## config.mk

```make
export PLATFORM = asap7
export DESIGN_NAME = fu_share_ctrl
export DESIGN_NICKNAME = d
export VERILOG_FILES = /design/src/rtl/fu_share_ctrl.sv
export SDC_FILE = /design/constraint.sdc
export NUM_CORES = 1
export LEC_CHECK = 0
export BUFFER_PORTS_ARGS = -buffer_cell BUFx2_ASAP7_75t_R
export CORE_MARGIN = 1
export CORE_UTILIZATION = 40
export CORNER = WC
export CTS_BUF_LIST = BUFx16f_ASAP7_75t_R
export DETAILED_ROUTE_END_ITERATION = 8
export GPL_TIMING_DRIVEN = 0
export HOLD_SLACK_MARGIN = 3.0
export SETUP_SLACK_MARGIN = 30.0
export SLEW_MARGIN = 30
export SYNTH_ARGS = -nofsm -noshare
export SYNTH_HDL_FRONTEND = slang
export SYNTH_SLANG_ARGS = --single-unit
```

## constraint.sdc

```tcl
# times in ps, capacitances in fF
create_clock -name clk -period 2560 [get_ports clk]
set_input_delay 128 -clock clk [delete_from_list [all_inputs] [get_ports clk]]
set_output_delay 128 -clock clk [all_outputs]
set_load 1 [all_outputs]
```

## src/rtl/fu_share_ctrl.sv

```systemverilog
// fu_share_ctrl: round-robin front end for one shared pipelined arithmetic unit.
// Four requesters compete for a single issue slot per cycle. The winner's
// opcode and operands are captured into stage 0. The operation is evaluated
// from stage 0 and then carried through LATENCY result stages. The result
// leaves the last stage tagged with the requester index, so results return
// in accept order at one per cycle.
module fu_share_ctrl #(
  parameter int DATAWIDTH = 8,
  parameter int LATENCY   = 2
) (
  input  logic                   clk,
  input  logic                   rst,
  input  logic [3:0]             req,
  input  logic [11:0]            op,
  input  logic [4*DATAWIDTH-1:0] a_in,
  input  logic [4*DATAWIDTH-1:0] b_in,
  input  logic                   hold,
  output logic [3:0]             gnt,
  output logic                   busy,
  output logic                   res_valid,
  output logic [1:0]             res_tag,
  output logic [DATAWIDTH-1:0]   res,
  output logic [2:0]             cmp
);

  localparam int SHW = $clog2(DATAWIDTH);

  typedef enum logic [2:0] {
    OP_ADD  = 3'b000,
    OP_SUB  = 3'b001,
    OP_MUL  = 3'b010,
    OP_DIV  = 3'b011,
    OP_MOD  = 3'b100,
    OP_SHL  = 3'b101,
    OP_SHR  = 3'b110,
    OP_COMP = 3'b111
  } op_e;

  // Per-requester views of the flat input buses
  logic [2:0]           op_arr [4];
  logic [DATAWIDTH-1:0] a_arr  [4];
  logic [DATAWIDTH-1:0] b_arr  [4];

  genvar gi;
  for (gi = 0; gi < 4; gi++) begin : g_req
    assign op_arr[gi] = op[3*gi +: 3];
    assign a_arr[gi]  = a_in[DATAWIDTH*gi +: DATAWIDTH];
    assign b_arr[gi]  = b_in[DATAWIDTH*gi +: DATAWIDTH];
  end

  // Arbiter state
  logic [1:0] ptr_q, ptr_d;
  logic [1:0] gnt_idx;
  logic [1:0] scan_idx;
  logic       gnt_any;

  // Stage 0: captured request. Stages 1..LATENCY: results.
  // v_q[0] is the stage-0 valid and v_q[s] is the valid of result stage s.
  logic [LATENCY:0]     v_q, v_d;
  logic [2:0]           s0_op_q, s0_op_d;
  logic [DATAWIDTH-1:0] s0_a_q, s0_a_d;
  logic [DATAWIDTH-1:0] s0_b_q, s0_b_d;
  logic [1:0]           s0_tag_q, s0_tag_d;

  logic [DATAWIDTH-1:0] res_q [1:LATENCY];
  logic [DATAWIDTH-1:0] res_d [1:LATENCY];
  logic [1:0]           tag_q [1:LATENCY];
  logic [1:0]           tag_d [1:LATENCY];
  logic [2:0]           cmp_q [1:LATENCY];
  logic [2:0]           cmp_d [1:LATENCY];

  logic [DATAWIDTH-1:0] alu_res;
  logic [2:0]           alu_cmp;
  logic [SHW-1:0]       shamt;

  // Round-robin grant: first asserted request at or after ptr, wrapping mod 4.
  // Reset and hold both suppress every grant. Opcodes and operands play no part.
  always_comb begin
    gnt      = '0;
    gnt_idx  = '0;
    gnt_any  = 1'b0;
    scan_idx = '0;
    if (rst && !hold) begin
      for (int k = 0; k < 4; k++) begin
        scan_idx = ptr_q + 2'(k);
        if (!gnt_any && req[scan_idx]) begin
          gnt_any       = 1'b1;
          gnt[scan_idx] = 1'b1;
          gnt_idx       = scan_idx;
        end
      end
    end
    ptr_d = gnt_any ? gnt_idx + 2'd1 : ptr_q;
  end

  // Shared arithmetic unit, evaluated from the stage-0 registers
  always_comb begin
    alu_res = '0;
    shamt   = s0_b_q[SHW-1:0];
    case (op_e'(s0_op_q))
      OP_ADD:  alu_res = s0_a_q + s0_b_q;
      OP_SUB:  alu_res = s0_a_q - s0_b_q;
      OP_MUL:  alu_res = s0_a_q * s0_b_q;
      OP_DIV:  alu_res = (s0_b_q == '0) ? '1 : s0_a_q / s0_b_q;
      OP_MOD:  alu_res = (s0_b_q == '0) ? s0_a_q : s0_a_q % s0_b_q;
      OP_SHL:  alu_res = s0_a_q << shamt;
      OP_SHR:  alu_res = s0_a_q >> shamt;
      OP_COMP: alu_res = '0;
      default: alu_res = '0;
    endcase
    alu_cmp = {s0_a_q > s0_b_q, s0_a_q < s0_b_q, s0_a_q == s0_b_q};
  end

  // Next state of the issue stage and the result shift chain.
  // A stage loads its payload only when valid data arrives, so the last stage
  // (the visible outputs) keeps its value between results.
  always_comb begin
    v_d[0]   = gnt_any;
    s0_op_d  = s0_op_q;
    s0_a_d   = s0_a_q;
    s0_b_d   = s0_b_q;
    s0_tag_d = s0_tag_q;
    if (gnt_any) begin
      s0_op_d  = op_arr[gnt_idx];
      s0_a_d   = a_arr[gnt_idx];
      s0_b_d   = b_arr[gnt_idx];
      s0_tag_d = gnt_idx;
    end
    for (int s = 1; s <= LATENCY; s++) begin
      v_d[s]   = v_q[s-1];
      res_d[s] = res_q[s];
      tag_d[s] = tag_q[s];
      cmp_d[s] = cmp_q[s];
    end
    if (v_q[0]) begin
      res_d[1] = alu_res;
      tag_d[1] = s0_tag_q;
      cmp_d[1] = alu_cmp;
    end
    for (int s = 2; s <= LATENCY; s++) begin
      if (v_q[s-1]) begin
        res_d[s] = res_q[s-1];
        tag_d[s] = tag_q[s-1];
        cmp_d[s] = cmp_q[s-1];
      end
    end
  end

  // State registers; reset discards every in-flight operation
  always_ff @(posedge clk or negedge rst) begin
    if (!rst) begin
      ptr_q    <= '0;
      v_q      <= '0;
      s0_op_q  <= '0;
      s0_a_q   <= '0;
      s0_b_q   <= '0;
      s0_tag_q <= '0;
      for (int s = 1; s <= LATENCY; s++) begin
        res_q[s] <= '0;
        tag_q[s] <= '0;
        cmp_q[s] <= '0;
      end
    end else begin
      ptr_q    <= ptr_d;
      v_q      <= v_d;
      s0_op_q  <= s0_op_d;
      s0_a_q   <= s0_a_d;
      s0_b_q   <= s0_b_d;
      s0_tag_q <= s0_tag_d;
      for (int s = 1; s <= LATENCY; s++) begin
        res_q[s] <= res_d[s];
        tag_q[s] <= tag_d[s];
        cmp_q[s] <= cmp_d[s];
      end
    end
  end

  assign busy      = |v_q;
  assign res_valid = v_q[LATENCY];
  assign res       = res_q[LATENCY];
  assign res_tag   = tag_q[LATENCY];
  assign cmp       = cmp_q[LATENCY];

endmodule

```

==> flow_metrics.env <==
export IMPL_synth_seq_cells=52
export IMPL_synth_ff_type="DFFASRHQNx1"
export IMPL_finClkSkew_ps=4.107
export IMPL_dp_hpwl_um=2528
export IMPL_status="finished, final reports clean"
export IMPL_first_iter_violations=253
export IMPL_dp_cells=1249
export IMPL_synth_cell_types=53
export IMPL_dieArea_um2=361.6
export IMPL_port_buffers=101
export IMPL_pre_cts_slack_ps=-18.69
export IMPL_area_growth_pct=13.90
export IMPL_clockBufferDepth=2
export IMPL_finalPower_uw=229.3
export IMPL_clock_latency_ps=60
export IMPL_rr_startpoint="s0_b_q[5]$_DFFE_PN0P_"
export IMPL_r2r_end="res_q[14]$_DFFE_PN0P_"
export IMPL_power_density_nw_per_um2=1738
export IMPL_crit_fanout=9
export IMPL_cts_resized_gates=0
export IMPL_worst_slew_pin_slew_ps=179.3
export IMPL_grt_max_degree=27
export IMPL_ant_nets=0
export IMPL_cp_start_kind="register"
export IMPL_drt_total_wl_um=3108
export IMPL_wl_per_cell_um=2.461
export IMPL_synthAdderAreaFrac=0.06458
export IMPL_grt_pass1_vias=8922
export IMPL_via_per_inst=7.805
export IMPL_fin_cells=1263
export IMPL_synth_comb_area_leader="compound AO/OA/AOI/OAI gates"
export IMPL_antenna_cells=0
export IMPL_gp_congestion=0.6082
export IMPL_async_reset_ff_frac=1.000
export IMPL_ys_top_cells_by_area="DFFASRHQNx1, AO21x1, XNOR2x2"
export IMPL_yosys_warnings=1
export IMPL_hold_buffers=0
export IMPL_yosys_area_share_simple=0.2437
export IMPL_syn_cell_area_um2=115.8
export IMPL_synth_compound_area_frac=0.3454
export IMPL_grt_pass1_wl_um=4795
export IMPL_hold_viol=0
export IMPL_drive_gt1_frac=0.4363
export IMPL_layout_commonest_cell="BUFx2"
export IMPL_synth_top_area_cell="DFFASRHQNx1"
export IMPL_cp_slowest_cell="DFFASRHQNx1"
export IMPL_synthDominantCellAreaShare=0.1702
export IMPL_setup_viol=0
export IMPL_path_clk_slew_ps=18
export IMPL_cp_arrival_ps=2496
export IMPL_synth_avg_cell_area_um2=0.1193
export IMPL_finalCriticalPeriod_ps=2444
export IMPL_power_static_leakage_nw=1323
export IMPL_grt_overflow_total=0
export IMPL_end_kind="register"
export IMPL_worstHoldPathType="in -> async"
export IMPL_fin_setup_tns_ps=0
export IMPL_critPathKind="reg -> reg"
export IMPL_via_count=9858
export IMPL_coreArea_um2=283.8
export IMPL_worstRegToRegCells=50
export IMPL_cts_tree="done"
export IMPL_first_pass_iters=4
export IMPL_synth_xor_area_share=0.08195
export IMPL_drv_cap=0
export IMPL_critPathMaxStageDelay_ps=118
export IMPL_die_y_um=19.02
export IMPL_die_w_um=19.02
export IMPL_root_buffer="BUFx16f"
export IMPL_yosysSeqAreaShare=0.1702
export IMPL_drv_slew=0
export IMPL_vdd_drop_max_mv=1.054
export IMPL_start_util=0.4081
export IMPL_ios=102
export IMPL_rows=62
export IMPL_grt_usage=0.1036
export IMPL_finalCritPeriodShare=0.9545
export IMPL_max_freq_mhz=409.2
export IMPL_worst_slack_ps=116.5
export IMPL_cpMostUsedCell="FAx1"
export IMPL_required_ps=2612
export IMPL_rrSetupSlack_ps=116
export IMPL_nets=1248
export IMPL_netlist_instances=971
export IMPL_rsz0062_at_grt="false"
export IMPL_final_cell_mix="BUFx2, AO21x1, INVx1"
export IMPL_clock_sinks=52
export IMPL_numCtsBuffers=5
export IMPL_relSlewSlack=0.4397
export IMPL_ctsHtreeMaxLevel=2
export IMPL_drc=0
==> per-stage QoR <==
stage,instance area [um^2],hold WS [ps],util
floorplan,118.1,80.84,-
global placement,129.0,84.83,0.4546
detailed placement,129.6,85.45,0.4565
CTS,131.6,75.06,0.4637
global route,131.9,74.25,0.4648
finish,131.9,74.26,0.4648
==> cells in the mapped netlist (all sizes together), types with 3 or more instances <==
cell / n
AO21: 112
INV: 92
BUF: 83
AND2: 63
OA21: 54
NAND2: 53
DFFASRHQN: 52
NOR2: 51
XNOR2: 47
OA211: 38
AND3: 35
OR2: 29
AO32: 28
FA: 27
OAI21: 21
OR3: 21
AO221: 16
AOI21: 15
MAJ: 15
AND4: 13
OR4: 13
XOR2: 12
AO22: 10
AOI211: 9
AND5: 8
OA31: 8
AO31: 7
NOR3: 6
AOI221: 5
AOI22: 5
OAI22: 5
OR5: 5
OA33: 4
AO211: 3
NAND3: 3
==> flip-flops by register name (all words and copies together), names as in the netlist, 3 cells and up <==
register / flops
s0_b_q: 8
s0_op_q: 3
res: 8
res_q: 8
s0_a_q: 8
cmp: 3
cmp_q: 3
v_q: 3
==> worst max-delay path: cells and delay by family, from the launching register on <==
family | cells | cell delay [ps]
buffers and inverters | 7 | 254
AO/OA/AOI/OAI | 20 | 958
XOR/XNOR | 2 | 103
AND/OR/NAND/NOR | 16 | 764
flip-flops | 1 | 118
adder cells (fa/ha/maj) | 5 | 225
==> power by group <==
part | switching [mW] | leakage [nW] | internal [mW]
Combinational | 0.0891 | 1150 | 0.0923
Clock | 0.00726 | 38.5 | 0.0109
Sequential | 0.00430 | 132 | 0.0241
Total | 0.101 | 1320 | 0.127
==> routing by layer <==
layer	share of wire	vias up	GRT usage	routed length [um]
M1	-	3670	-	-
M2	0.37	5459	0.2308	1154
M3	0.51	666	0.2241	1588
M4	0.10	63	0.03279	320
M5	0.014	0	0.01263	45
M6	0	0	0	0
M7	0	-	0	0
==> timing repair <==
action / in CTS / in global routing
endpoints found under the setup margin: 5 / 4
pin swaps: 2 / 2
setup buffers: 2 / 4
cloned: 0 / 0
==> cells by family (layout without fill, tap and decap cells) <==
| logic type | count (synthesis) | in the layout |
|---|---|---|
| fa+ha+maj | 42 | 42 |
| compound gates | 342 | 342 |
| other cells | 1 | 52 |
| flops | 52 | 52 |
| xor+xnor | 59 | 59 |
| simple gates | 300 | 300 |
| buf+inv | 175 | 292 |
==> worst max-delay path by stage <==
stage	start	end	slack, ps	cells past startpoint
floorplan	s0_b_q[5]$_DFFE_PN0P_	res_q[14]$_DFFE_PN0P_	222	49
global placement	s0_b_q[5]$_DFFE_PN0P_	res_q[14]$_DFFE_PN0P_	-12	49
CTS	s0_b_q[2]$_DFFE_PN0P_	res_q[14]$_DFFE_PN0P_	89	50
finish	s0_b_q[5]$_DFFE_PN0P_	res_q[14]$_DFFE_PN0P_	116	50
detailed placement	s0_b_q[2]$_DFFE_PN0P_	res_q[14]$_DFFE_PN0P_	-19	49
global route	s0_b_q[5]$_DFFE_PN0P_	res_q[14]$_DFFE_PN0P_	37	50
==> final cells by class <==
class / instances / area (um^2)
buffer: 83 / 6.780
clock buffer: 5 / 1.604
clock inverter: 3 / 0.2187
fill: 1542 / 151.9
inverter: 92 / 4.082
multi-input combinational: 743 / 85.21
sequential: 52 / 19.71
tap: 124 / 3.616
tie: 52 / 2.274
timing repair buffer: 109 / 8.427
No activity file was read; power rests on OpenSTA's default activity.
